[src/rtl/pc_unit.sv]
// Program counter with sequential/jump/branch/call/return successor logic and a return-address stack.
// Latency: one cycle from op to current_address; next_address is combinational.
// Backpressure: stall=1 freezes the PC, the stack and both flags; next_address then echoes current_address.
//
// Ports:
//   clock, reset      single clock; synchronous active-high reset (overrides stall and op)
//   stall             hold all state this cycle
//   op                000 INC, 001 JUMP, 010 BRANCH, 011 CALL, 100 RET, 101-111 act as INC
//   cond              branch condition (BRANCH only)
//   target            absolute destination for JUMP/CALL
//   offset            signed displacement for BRANCH, relative to current_address
//   current_address   registered fetch address
//   next_address      value loaded at the next edge
//   stack_depth       valid return-stack entries (0..STACK_DEPTH)
//   stack_overflow    sticky: CALL while stack full
//   stack_underflow   sticky: RET while stack empty
module pc_unit #(
  parameter int                    ADDR_WIDTH   = 8,
  parameter logic [ADDR_WIDTH-1:0] RESET_VECTOR = '0,
  parameter int                    STACK_DEPTH  = 4,
  localparam int                   DW           = $clog2(STACK_DEPTH + 1)
) (
  input  logic                  clock,
  input  logic                  reset,
  input  logic                  stall,
  input  logic [2:0]            op,
  input  logic                  cond,
  input  logic [ADDR_WIDTH-1:0] target,
  input  logic [ADDR_WIDTH-1:0] offset,
  output logic [ADDR_WIDTH-1:0] current_address,
  output logic [ADDR_WIDTH-1:0] next_address,
  output logic [DW-1:0]         stack_depth,
  output logic                  stack_overflow,
  output logic                  stack_underflow
);

  typedef enum logic [2:0] {
    OP_INC    = 3'b000,
    OP_JUMP   = 3'b001,
    OP_BRANCH = 3'b010,
    OP_CALL   = 3'b011,
    OP_RET    = 3'b100
  } op_e;

  localparam logic [ADDR_WIDTH-1:0] ONE_A     = ADDR_WIDTH'(1);
  localparam logic [DW-1:0]         ONE_D     = DW'(1);
  localparam logic [DW-1:0]         DEPTH_MAX = DW'(STACK_DEPTH);

  logic [ADDR_WIDTH-1:0] pc_q, pc_d;
  logic [DW-1:0]         depth_q, depth_d;
  logic                  ovf_q, ovf_d;
  logic                  unf_q, unf_d;
  logic [ADDR_WIDTH-1:0] stack_q [STACK_DEPTH];
  logic [ADDR_WIDTH-1:0] stack_d [STACK_DEPTH];

  logic [ADDR_WIDTH-1:0] pc_plus1;
  logic [ADDR_WIDTH-1:0] tos;
  logic                  stack_full;
  logic                  stack_empty;

  always_comb begin
    pc_plus1    = pc_q + ONE_A;
    stack_full  = (depth_q == DEPTH_MAX);
    stack_empty = (depth_q == '0);

    // Top-of-stack selected by comparison rather than indexing, so the
    // depth counter (which must reach STACK_DEPTH) never needs narrowing.
    tos = pc_plus1;
    for (int i = 0; i < STACK_DEPTH; i++) begin
      if (DW'(i) == depth_q - ONE_D) tos = stack_q[i];
    end

    pc_d    = pc_q;
    depth_d = depth_q;
    ovf_d   = ovf_q;
    unf_d   = unf_q;
    stack_d = stack_q;

    if (!stall) begin
      case (op_e'(op))
        OP_JUMP:   pc_d = target;
        OP_BRANCH: pc_d = cond ? (pc_q + offset) : pc_plus1;
        OP_CALL: begin
          pc_d = target;
          if (stack_full) begin
            // Push is dropped; the jump still happens.
            ovf_d = 1'b1;
          end else begin
            for (int i = 0; i < STACK_DEPTH; i++) begin
              if (DW'(i) == depth_q) stack_d[i] = pc_plus1;
            end
            depth_d = depth_q + ONE_D;
          end
        end
        OP_RET: begin
          if (stack_empty) begin
            pc_d  = pc_plus1;
            unf_d = 1'b1;
          end else begin
            pc_d    = tos;
            depth_d = depth_q - ONE_D;
          end
        end
        default:   pc_d = pc_plus1;  // INC and reserved encodings
      endcase
    end
  end

  always_ff @(posedge clock) begin
    if (reset) begin
      pc_q    <= RESET_VECTOR;
      depth_q <= '0;
      ovf_q   <= 1'b0;
      unf_q   <= 1'b0;
    end else begin
      pc_q    <= pc_d;
      depth_q <= depth_d;
      ovf_q   <= ovf_d;
      unf_q   <= unf_d;
    end
  end

  // Entry contents carry no reset: they are only read below depth_q,
  // and depth_q is cleared on reset.
  always_ff @(posedge clock) begin
    stack_q <= stack_d;
  end

  assign current_address = pc_q;
  assign next_address    = pc_d;
  assign stack_depth     = depth_q;
  assign stack_overflow  = ovf_q;
  assign stack_underflow = unf_q;

endmodule

[config.mk]
export PLATFORM = ihp-sg13g2
export DESIGN_NAME = pc_unit
export DESIGN_NICKNAME = d
export VERILOG_FILES = /design/src/rtl/pc_unit.sv
export SDC_FILE = /design/constraint.sdc
export NUM_CORES = 1
export LEC_CHECK = 0
export BUFFER_PORTS_ARGS = -buffer_cell sg13g2_buf_2
export CORE_ASPECT_RATIO = 0.8
export CORE_MARGIN = 18
export CORE_UTILIZATION = 63
export DETAILED_ROUTE_END_ITERATION = 10
export MAX_ROUTING_LAYER = Metal4
export PLACE_DENSITY = 0.87
export SLEW_MARGIN = 30
export SYNTH_ARGS = -nofsm -noshare
export SYNTH_HDL_FRONTEND = slang
export SYNTH_SLANG_ARGS = --single-unit
export TNS_END_PERCENT = 30
[constraint.sdc]
create_clock -name clock -period 3.8 [get_ports clock]
set_input_delay 0.19 -clock clock [delete_from_list [all_inputs] [get_ports clock]]
set_output_delay 0.19 -clock clock [all_outputs]
set_load 0.02 [all_outputs]
# Yosys cells after proc, flatten, opt, wreduce, memory -nomap -nowiden
# Index checks and enable logic that the tools add are counted.
[word_totals]
reg_bits = 45
latchBits = 0
mem_bits_rw = 0
rom_bits = 0
in_bits = 23
out_inout_bits = 21
wordCells = 49
memories = 0
[op_classes]
n_addsub = 4
mul = 0
div_mod_pow = 0
n_lt_le_gt_ge = 0
eq_ne = 13
shifts = 0
muxes = 11
bitwise = 2
reduce_logical = 11
[op_table]
columns = ["op", "count"]
rows = [
  ["2-to-1 mux 8 bit", 7],
  ["case mux 8 bit (3 select lines)", 1],
  ["AND reduction 4 bit", 5],
  ["equality test 2 x 3 -> 1 bit (first input constant)", 4],
  ["adder 8 x 1 -> 8 bit (second input constant)", 1],
  ["adder 8 bit", 1],
  ["equality test 1 x 3 -> 1 bit (first input constant)", 2],
  ["equality test 3 x 2 -> 1 bit (second input constant)", 2],
  ["equality test 3 bit (second input constant)", 2],
  ["logical NOT 3 bit", 2],
  ["2-to-1 mux 3 bit", 2],
  ["case mux 3 bit (2 select lines)", 1],
  ["AND reduction 3 bit", 2],
  ["!= test 2 bit (second input constant)", 2],
  ["adder 3 x 1 -> 3 bit (second input constant)", 1],
  ["equality test 3 x 1 -> 1 bit (second input constant)", 1],
  ["subtractor 3 x 1 -> 3 bit (second input constant)", 1],
  ["inverter 1 bit", 2],
  ["nonzero test 2 bit", 1],
  ["OR reduction 2 bit", 1],
]

# Depth between registers and ports, before layout
# Gate-level depths: netlist of the first run.
[logic_depth]
ltp_word = 9
ltp_mapped = 9
ltp_nobuf = 7

# Least setup slack after synthesis of the first run
# OpenSTA, ideal clock, no wires.
[synth_timing]
kind = "reg-to-output"
startpoint = "register pc_q[2], in the netlist current_address[2]"
endpoint = "output next_address[6]"
t_arrival_ns = 1.434
required_time_ns = 3.610
setup_slack_ns = 2.176
path_stages_with_launch = 8
path_buffers = 0
path_cell_list = "dfrbpq_1 > and4_2 > nand3_1 > xnor2_1 > a22oi_1 > nor4_1 > a21o_1 > a22oi_1"
[synth_via]
elab_chain_len = 8
elab_cells_between_ends = 10
classes_between = "2 x add/sub; 8 x mux"
[synth_rtl]
columns = ["item", "line", "text"]
rows = [
  ["start, declared", "49", "logic [ADDR_WIDTH-1:0] pc_q, pc_d;"],
  ["start signal, assigned", "116", "pc_q <= pc_d;"],
  ["adder 8 x 1 -> 8 bit", "62", "pc_plus1 = pc_q + ONE_A;"],
  ["2-to-1 mux 8 bit (4 in a row)", "70", "if (DW'(i) == depth_q - ONE_D) tos = stack_q[i];"],
  ["2-to-1 mux 8 bit", "96", "if (stack_empty) begin"],
  ["case mux 8 bit (3 select lines) *", "80", "case (op_e'(op))"],
  ["2-to-1 mux 8 bit *", "79", "if (!stall) begin"],
  ["end, declared", "31", "output logic [ADDR_WIDTH-1:0] next_address,"],
]
# Mark *: on every way between the ends. The rest lies on a longest branch, timed or not.

# Worst setup path in the final report of the first run
# Same ends and word-level chain as after synthesis.

==> out/qor.csv, run 1 <==
metric,value,unit
result of the run,finished clean,
leakage power,146,nW
Routed WL per cell,24.4,um
endpoint of the most critical register-to-register path,current_address[6]$_SDFF_PP0_,
sequential cell area in the final layout,2200,um2
time the worst path needs with I/O delays and setup,2110,ps
"area fraction in and, or, nand and nor cells after synthesis",24.4,%
Rel. slew slack,83.7,%
most numerous cell on the critical path,a22oi_1,
sequential cell fraction of total power,65.6,%
floorplan core area,8310,um2
clock-pin slew on the worst setup and hold paths,50,ps
worst hold path type,in2reg,
Tot Pwr,1.11,mW
termination of the worst setup path,next_address[6],
CTS Sinks,45,
HPWL Detailed,9470,um
synth top area cells,"dfrbpq_1 (40%), a21oi_1 (8.7%), nor2_1 (6.1%)",
Mapped Avg Cell Area,14.2,um2
total via count after detailed routing,3085,
number of routed nets with antenna violations,0,
hold-fix buffer count after cts,0,
Final Instance Area,6380,um2
power dissipated by switching net loads,0.241,mW
remaining global-route overflow,0,
GP Congestion,0.616,
fraction of the yosys area taken by sequential cells,39.7,%
ys flop type,dfrbpq_1,
worst reg-to-reg setup slack,2090,ps
Achievable Freq,474,MHz
Std-Cell Rows,21,
Mapped Area,5550,um2
number of max-cap violations,0,
footprint of the multi-input gates,3050,um2
Synth-to-Final Area Change,15.0,%
Detailed Routing Iterations Pass 1,5,
number of setup buffers added after CTS,0,
fin nets,512,
Clock Skews,9.65,ps
ratio of total power to cell area,174,nW/um2
violation count after the first detailed-routing iteration,332,
Post-DP Area,6240,um2
GRT Resource Usage Total,13.8,%
worst slack at placement,1980,ps
max-fanout violation count,0,
Num CTS Buffers,9,
Max IR drop VDD,2510,uV
number of buffers between clock root and the deepest sink,2,
xor-xnor portion of the synthesized cell area,5.49,%
Critical path buffers and inverters,1,
# diodes,0,
Resized cells post-CTS,0,
most frequently used cell type in the post-synthesis netlist,a21oi_1,
routed vias/inst,6.30,
switching share of power,21.7,%
critical path cell sequence,"and4_2, nand3_1, xnor2_1, a22oi_1, nor4_1, a21o_1, a22oi_1, buf_2",
Worst setup SP type,flip-flop,
critical path arrival,1920,ps
unrepaired setup endpoints after global routing,false,
main combinational cell family by area after synthesis,simple AND/OR/NAND/NOR gates,
transition time of the tightest slew-check pin,408,ps
number of hold violations in the final report,0,
antenna violations before repair,0,
insertion delay of the later-clocked pin in the worst-skew pair,240,ps
Critical Setup Path Class,reg2out,
starting density of the core,66.9,%
minimum hold slack,125,ps
top cell types by occurrence after synthesis,"a21oi_1 (53), nor2_1 (47), dfrbpq_1 (45)",
"Max stage delay cell, worst path",dfrbpq_1,
kind of capture point of the worst setup path,output port,
setup total negative slack,0,ps
delay contributed by the slowest stage of the critical path,280,ps
WP data required,3610,ps
wire length of the first global-routing pass,18900,um
internal power contribution,0.868,mW
max-slew violation count,0,
Crit Reg-Reg Startpoint,current_address[2]$_SDFF_PP0_,
cell type contributing the most total cell area after synthesis,dfrbpq_1,
multiplexer share of the synthesized area,3.30,%
setup violation total in the final timing report,0,
fraction of power consumed by combinational cells,16.5,%
Remaining DRCs,0,
register bit count reported by yosys,45,
Gate Count Post-Synth,390,
yosys warns,1,
Root Buffer Master,buf_4,
count of unique library cells instantiated by Yosys,33,
Final WS setup,1690,ps
number of global-route vias before repair,3049,
Die Span X,141,um
Crit. path cell count,8,
largest net degree at the start of global routing,9,
complex-gate fraction of the synthesized area,21.7,%
CTS H-tree lvls,3,
dominant delay contributor by cell family on the critical path,simple AND/OR/NAND/NOR gates,
number of well-tap cells placed,0,
r2r worst-path depth,7,
I/O pin total,44,
power share of the clock group,17.9,%
CTS tree,built,
beginning of the critical path,current_address[2]$_SDFF_PP0_,
Vert. Die Dim,120,um
filler cell count,403,
share of the clock period used by the worst path,55.5,%
count of buffers inserted at the top-level ports,43,
final WL,11900,um
Die Area,16900,um2
fraction of layout instances using a drive strength above 1,11.6,%
critical path peak fanout,8,
portion of synthesized cell area occupied by the leading cell type,39.7,%
[through the flow]
| stage | instances | utilization, % |
|---|---|---|
| 2_1_floorplan | 434 | - |
| 3_3_place_gp | 478 | 75.1 |
| 3_5_place_dp | 478 | 75.1 |
| 4_1_cts | 490 | 76.9 |
| 5_1_grt | 490 | 76.9 |
| 6_report | 490 | 76.9 |
[area by class of cell]
type | count | area share [%]
clock inverters | 3 | 0.256
inverters | 19 | 1.62
flip-flops and latches | 45 | 34.5
tie cells | 45 | 5.12
multi-input cells | 303 | 47.7
repair buffers | 66 | 8.72
clock buffers | 9 | 2.05
[power by group through the flow]
| stage | registers (mW) | clock network [mW] | logic (mW) |
|---|---|---|---|
| finish | 0.727 | 0.199 | 0.184 |
| global placement | 0.733 | 0 | 0.176 |
| detailed placement | 0.735 | 0 | 0.180 |
| floorplan | 0.733 | 0 | 0.123 |
| CTS | 0.727 | 0.203 | 0.181 |
| global route | 0.731 | 0.224 | 0.203 |
[state kept, by name, indices dropped and copies added, names as in the netlist]
register         flops
stack_overflow       1
stack_underflow      1
stack_q             32
current_address      8
stack_depth          3
[placed cells by master, fill, tap and decap left out, drive strengths merged, types with 19 or more instances in the layout]
master and instances:
nand2 24, nor2 49, o21ai 25, inv 22, buf 75, a21oi 54, tiehi 45, dfrbpq 45
nor2b 19
[layer usage]
| metal | GRT usage (%) | vias to the layer above | routed length (um) | share of wire [%] |
|---|---|---|---|---|
| Metal2 | 24.4 | 1383 | 5780 | 48 |
| Metal3 | 16.2 | 145 | 5490 | 46 |
| Metal4 | 0.0561 | 0 | 662 | 5.5 |
| Metal5 | - | - | 0 | 0 |
| Metal1 | - | 1557 | - | - |
[worst register-to-register path: stages (launching register included)]
cell and delay [ps]:
dfrbpq_1 280, and4_2 280, nand3_1 120, xnor2_1 240
a22oi_1 110, nor4_1 270, a21o_1 190, a221oi_1 90
[kinds of logic after synthesis]
logic type | Yosys count
AND/OR/NAND/NOR | 156
other | 1
multiplexers | 9
flip-flops | 45
XOR/XNOR | 21
AO/OA/AOI/OAI | 117
buffers and inverters | 41
[how the worst min path moves through the flow]
stage	start	end	slack [ps]	depth (start not counted)
2_1_floorplan	reset	current_address[5]$_SDFF_PP0_	250	1
3_3_place_gp	stack_overflow$_SDFFE_PP0P_	stack_overflow$_SDFFE_PP0P_	270	2
3_5_place_dp	stack_overflow$_SDFFE_PP0P_	stack_overflow$_SDFFE_PP0P_	280	2
4_1_cts	reset	current_address[4]$_SDFF_PP0_	110	2
5_1_grt	reset	stack_underflow$_SDFFE_PP0P_	100	2
6_report	reset	current_address[4]$_SDFF_PP0_	130	2
Note: power is estimated with default switching activity, not from simulation.
==> run 2, diff against run 1 <==
Settings changed: CORE_UTILIZATION 63 to 59, PLACE_DENSITY 0.87 to 0.82.
Clock period 3.8 ns to 2 ns, I/O delays scaled along.
==> run 2 against run 1 <==
Net effect: flip-flop and latch count stayed put; setup slack worse by 1600 ps; die area is 4.9% higher; hold slack better by 59 ps; critical path depth is 1 lower; via count is 0.62% higher; sequential share of layout area is 0.37 points lower; clock power is 87% higher; design area is 1.1% higher; cell count is 1.2% higher; non-clock buffer count is 6 higher; combinational power is 93% higher; highest routed layer unchanged.
==> out/qor.csv, run 2 (synthesis gave the netlist of run 1 again) <==
metric,value,unit,change
result of the run,finished clean,,unchanged
setup total negative slack,0,ps,unchanged
routed vias/inst,6.26,,was 6.30
Root Buffer Master,buf_4,,unchanged
Worst setup SP type,flip-flop,,unchanged
setup violation total in the final timing report,0,,unchanged
critical path arrival,1830,ps,was 1920 ps
number of routed nets with antenna violations,0,,unchanged
starting density of the core,61.8,%,was 66.9%
Clock Skews,6.01,ps,was 9.65 ps
worst hold path type,in2reg,,unchanged
worst slack at placement,276,ps,was 1980 ps
insertion delay of the later-clocked pin in the worst-skew pair,240,ps,about the same
ratio of total power to cell area,327,nW/um2,was 174 nW/um2
fraction of layout instances using a drive strength above 1,12.3,%,was 11.6%
Die Span X,144,um,was 141 um
time the worst path needs with I/O delays and setup,1930,ps,
I/O pin total,44,,unchanged
Crit Reg-Reg Startpoint,current_address[2]$_SDFF_PP0_,,unchanged
critical path peak fanout,8,,unchanged
unrepaired setup endpoints after global routing,true,,was false
final WL,11900,um,about the same
Metal2 wire length,5920,um,was 5780 um
max-fanout violation count,0,,unchanged
GRT Resource Usage Total,13.0,%,was 13.8%
max-slew violation count,0,,unchanged
fin nets,518,,was 512
Achievable Freq,519,MHz,
Metal3 routed wirelength,5430,um,was 5490 um
Routed WL per cell,24.0,um,was 24.4 um
largest net degree at the start of global routing,9,,unchanged
clock-pin slew on the worst setup and hold paths,50,ps,about the same
number of global-route vias before repair,3025,,"was 3,049"
endpoint of the most critical register-to-register path,current_address[4]$_SDFF_PP0_,,was current_address[6]$_SDFF_PP0_
Synth-to-Final Area Change,16.2,%,was 15.0%
number of hold violations in the final report,0,,unchanged
register ranked first by flip-flop count,stack_q,,unchanged
WP data required,1900,ps,was 3610 ps
wire length of the first global-routing pass,19300,um,"was 18,900 um"
number of buffers between clock root and the deepest sink,2,,unchanged
leakage power,187,nW,was 146 nW
share of the clock period used by the worst path,96.4,%,
transition time of the tightest slew-check pin,400,ps,was 408 ps
r2r worst-path depth,6,,was 7
CTS Sinks,45,,unchanged
HPWL Detailed,9540,um,was 9470 um
worst hold path endpoint,current_address[4]$_SDFF_PP0_,,unchanged
kind of capture point of the worst setup path,output port,,unchanged
worst reg-to-reg setup slack,400,ps,was 2090 ps
critical path cell sequence,"and4_2, xnor2_1, a21oi_1, nor4_1, a21o_1, a22oi_1, buf_2",,"was and4_2, nand3_1, xnor2_1, a22oi_1, nor4_1, a21o_1, a22oi_1, buf_2"
Die Area,17700,um2,"was 16,900 um2"
Num CTS Buffers,9,,unchanged
antenna violations before repair,0,,unchanged
Rel. slew slack,84.0,%,was 83.7%
count of buffers inserted at the top-level ports,43,,unchanged
delay contributed by the slowest stage of the critical path,270,ps,was 280 ps
Final WS setup,71.8,ps,was 1690 ps
source of the worst hold timing path,stall,,was reset
Remaining DRCs,0,,unchanged
GP Congestion,0.605,,was 0.616
number of well-tap cells placed,0,,unchanged
Metal4 routed WL,548,um,was 662 um
Vert. Die Dim,123,um,was 120 um
violation count after the first detailed-routing iteration,273,,was 332
"flip-flop count of the largest register, all copies and words added",32,,unchanged
CTS H-tree lvls,3,,unchanged
"Max stage delay cell, worst path",dfrbpq_1,,unchanged
CTS tree,built,,unchanged
total via count after detailed routing,3104,,"was 3,085"
Max IR drop VDD,2440,uV,was 2510 uV
number of cells traversed by the worst hold path,3,,was 2
most frequent standard cell in the layout excluding fill and tap cells,a21oi_1,,unchanged
Critical Setup Path Class,reg2out,,unchanged
number of max-cap violations,0,,unchanged
Detailed Routing Iterations Pass 1,4,,was 5
# diodes,0,,unchanged
remaining global-route overflow,0,,unchanged
Std-Cell Rows,22,,was 21
floorplan core area,8980,um2,was 8310 um2
most used cells in the layout excluding fill and tap cells,"a21oi_1 (53), nor2_1 (47), buf_2 (46)",,"was a21oi_1 (53), nor2_1 (47), dfrbpq_1 (45), tiehi (45), buf_2 (43)"
[run 2: cell types whose count changed in the layout (fill, tap and decap cells not counted)]
cell	change
buf_2	+3
nor4_2	+1
dlygate4sd3_1	+1
nor4_1	-1
buf_1	+2
[run 2: worst max-delay path by stage]
stage,start,endpoint,slack [ps],cells past startpoint
after floorplan,current_address[2]$_SDFF_PP0_,next_address[6],470,7
after global placement,current_address[2]$_SDFF_PP0_,next_address[6],350,8
after detailed placement,current_address[2]$_SDFF_PP0_,next_address[6],280,8
after CTS,current_address[2]$_SDFF_PP0_,next_address[6],5,8
after global routing,current_address[2]$_SDFF_PP0_,next_address[4],-60,7
final,current_address[2]$_SDFF_PP0_,next_address[4],70,7
[run 2: critical path, delay by kind of cell, from the launching register on]
family | cells | cell delay (ps)
flops | 1 | 270
buf+inv | 1 | 130
simple gates | 2 | 520
xor+xnor | 1 | 270
compound gates | 3 | 400
[run 2: area by class of cell]
class | count | area, um2
Clock inverter | 3 | 16.3
Tie cell | 45 | 327
Multi-Input combinational cell | 303 | 3060
Inverter | 19 | 103
Clock buffer | 9 | 131
Timing Repair Buffer | 72 | 615
Fill cell | 438 | 2530
Sequential cell | 45 | 2200
[run 2: through the flow]
stage	total power, mW	hold slack [ps]	utilization, %	area (um2)	instances
floorplan	1.63	159	-	5870	434
global placement	1.73	223	69.6	6250	480
detailed placement	1.74	226	69.6	6250	480
CTS	2.11	169	71.4	6420	493
global route	2.19	169	71.9	6450	496
finish	2.11	184	71.9	6450	496
[run 2: layer usage]
layer   vias up  GRT usage (%)  part of all wire [%]
Metal1     1574              -                     -
Metal2     1414           23.4                    50
Metal3      116           14.7                    46
Metal4        0          0.388                   4.6
Metal5        -              -                     0
[run 2: power breakdown]
group | internal [mW] | switching, mW
registers | 1.34 | 0.0433
clock network | 0.170 | 0.203
logic | 0.146 | 0.210
total | 1.65 | 0.456
[run 2: repair_timing]
action                                  in CTS  in global routing
resized for setup                            0                  3
endpoints found under the setup margin       0                  3
setup buffers                                0                  3
hold endpoints to repair                     1                  0
hold buffers                                 1                  0
==> run 3, diff against run 2 <==
Settings changed: GPL_TIMING_DRIVEN set to 0.
==> run 3 against run 2 <==
Net effect: design area increased by 3.7%; core utilization increased by 2.7 points; sequential share of layout area decreased by 1.2 points; cell count increased by 5.0%; sequential power about the same; register-to-register slack got worse by 160 ps; clock skew increased by 4.2 ps; setup slack improved by 23 ps; hold slack got worse by 170 ps; critical path depth increased by 2; non-clock buffer count increased by 25; via count increased by 3.6%; critical path type unchanged; largest cell class unchanged.
==> out/qor.csv, run 3 (synthesis gave the netlist of run 1 again) <==
metric,value,unit,change
result of the run,finished clean,,unchanged
Max IR drop VDD,3380,uV,was 2440 uV
floorplan core area,8980,um2,unchanged
Routed WL per cell,24.6,um,was 24.0 um
worst slack at placement,84.4,ps,was 276 ps
GRT Resource Usage Total,13.9,%,was 13.0%
register ranked first by flip-flop count,stack_q,,unchanged
insertion delay of the later-clocked pin in the worst-skew pair,240,ps,about the same
starting density of the core,61.8,%,unchanged
setup total negative slack,0,ps,unchanged
number of global-route vias before repair,3223,,"was 3,025"
internal power contribution,1.66,mW,was 1.65 mW
time the worst path needs with I/O delays and setup,1910,ps,was 1930 ps
leakage power,173,nW,was 187 nW
# diodes,0,,unchanged
Clock Skews,10.2,ps,was 6.01 ps
number of buffers between clock root and the deepest sink,2,,unchanged
dominant delay contributor by cell family on the critical path,simple AND/OR/NAND/NOR gates,,unchanged
critical path peak fanout,8,,unchanged
Synth-to-Final Area Change,20.5,%,was 16.2%
Metal2 wire length,6120,um,was 5920 um
Rel. slew slack,83.6,%,was 84.0%
WP data required,1900,ps,about the same
hold-fix buffer count after cts,0,,was 1
count of buffers inserted at the top-level ports,42,,was 43
power share of the clock group,17.8,%,was 17.7%
critical path arrival,1810,ps,was 1830 ps
"flip-flop count of the largest register, all copies and words added",32,,unchanged
largest net degree at the start of global routing,9,,unchanged
fin nets,543,,was 518
Worst setup SP type,flip-flop,,unchanged
most numerous cell on the critical path,buf_2,,
filler cell count,437,,was 438
kind of capture point of the worst setup path,output port,,unchanged
share of the clock period used by the worst path,95.3,%,was 96.4%
Metal4 routed WL,818,um,was 548 um
max-slew violation count,0,,unchanged
Critical Setup Path Class,reg2out,,unchanged
Root Buffer Master,buf_4,,unchanged
HPWL Detailed,10000,um,was 9540 um
total via count after detailed routing,3216,,"was 3,104"
end-of-flow core utilization,74.5,%,was 71.9%
max-fanout violation count,0,,unchanged
minimum hold slack,18.2,ps,was 184 ps
switching share of power,22.0,%,was 21.6%
CTS Sinks,45,,unchanged
worst hold path type,in2reg,,unchanged
number of well-tap cells placed,0,,unchanged
number of hold violations in the final report,0,,unchanged
Critical path buffers and inverters,3,,was 1
violation count after the first detailed-routing iteration,280,,was 273
critical path cell sequence,"buf_2, and4_2, buf_1, xnor2_1, a21oi_1, nor4_2, a21o_1, a22oi_1, buf_2",,"was and4_2, xnor2_1, a21oi_1, nor4_1, a21o_1, a22oi_1, buf_2"
Die Area,17700,um2,unchanged
unrepaired setup endpoints after global routing,true,,unchanged
remaining global-route overflow,0,,unchanged
Remaining DRCs,0,,unchanged
Tot Pwr,2.13,mW,was 2.11 mW
routed vias/inst,6.17,,was 6.26
power dissipated by switching net loads,0.469,mW,was 0.456 mW
Achievable Freq,525,MHz,was 519 MHz
transition time of the tightest slew-check pin,411,ps,was 400 ps
Vert. Die Dim,123,um,unchanged
ratio of total power to cell area,319,nW/um2,was 327 nW/um2
number of routed nets with antenna violations,0,,unchanged
fraction of layout instances using a drive strength above 1,15.2,%,was 12.3%
Die Span X,144,um,unchanged
GP Congestion,0.606,,was 0.605
sequential cell fraction of total power,64.6,%,was 65.4%
most used cells in the layout excluding fill and tap cells,"buf_2 (57), a21oi_1 (53), nor2_1 (47)",,"was a21oi_1 (53), nor2_1 (47), buf_2 (46)"
Std-Cell Rows,22,,unchanged
antenna violations before repair,0,,unchanged
setup violation total in the final timing report,0,,unchanged
Final WS setup,94.6,ps,was 71.8 ps
Num CTS Buffers,9,,unchanged
most frequent standard cell in the layout excluding fill and tap cells,buf_2,,was a21oi_1
I/O pin total,44,,unchanged
CTS H-tree lvls,3,,unchanged
number of max-cap violations,0,,unchanged
fraction of power consumed by combinational cells,17.6,%,was 16.9%
wire length of the first global-routing pass,20400,um,"was 19,300 um"
final WL,12800,um,"was 11,900 um"
CTS tree,built,,unchanged
delay contributed by the slowest stage of the critical path,230,ps,was 270 ps
clock-pin slew on the worst setup and hold paths,50,ps,about the same
Metal3 routed wirelength,5870,um,was 5430 um
Detailed Routing Iterations Pass 1,5,,was 4
"Max stage delay cell, worst path",and4_2,,was dfrbpq_1
[run 3: through the flow]
step	cells	cell area, um2
after floorplan	434	5870
after global placement	476	6250
after detailed placement	496	6400
after CTS	513	6600
after global routing	521	6700
final	521	6700
[run 3: power groups by stage]
stage / logic (mW) / registers, mW / clock network (mW)
4_1_cts: 0.361 / 1.38 / 0.385
5_1_grt: 0.415 / 1.39 / 0.416
2_1_floorplan: 0.234 / 1.39 / 0
3_5_place_dp: 0.354 / 1.39 / 0
3_3_place_gp: 0.335 / 1.39 / 0
6_report: 0.375 / 1.38 / 0.379
[run 3: final cells by class]
type                            instances  area, um2  area share (%)
Tie cell                               45        327            4.88
Clock inverter                          3       16.3           0.244
Multi-Input combinational cell        303       3070            45.9
Inverter                               19        103            1.54
Clock buffer                            9        131            1.95
Timing Repair Buffer                   76        653            9.76
Sequential cell                        45       2210            33.0
Buffer                                 21        185            2.76
[run 3: routing by layer]
metal | share of wire (%) | GRT usage, % | up-vias
Metal5 | 0 | - | -
Metal2 | 48 | 24.8 | 1431
Metal3 | 46 | 16.1 | 163
Metal1 | - | - | 1622
Metal4 | 6.4 | 0.129 | 0
[run 3: repair_timing]
item	in CTS	in global routing
setup buffers	5	9
endpoints found under the setup margin	4	6
pin swaps	2	7
gates resized for setup	3	10
[run 3: path summary, 6_finish.rpt]
kind	endpoint	startpoint	cells after the start	slack, ps
setup / recovery	next_address[4]	current_address[1]$_SDFF_PP0_	9	90
setup reg to reg	stack_q[30]$_DFFE_PP_	stack_depth[2]$_SDFFE_PP0P_	11	240
hold reg to reg	stack_overflow$_SDFFE_PP0P_	stack_overflow$_SDFFE_PP0P_	2	290
hold / removal	stack_depth[2]$_SDFFE_PP0P_	reset	2	20
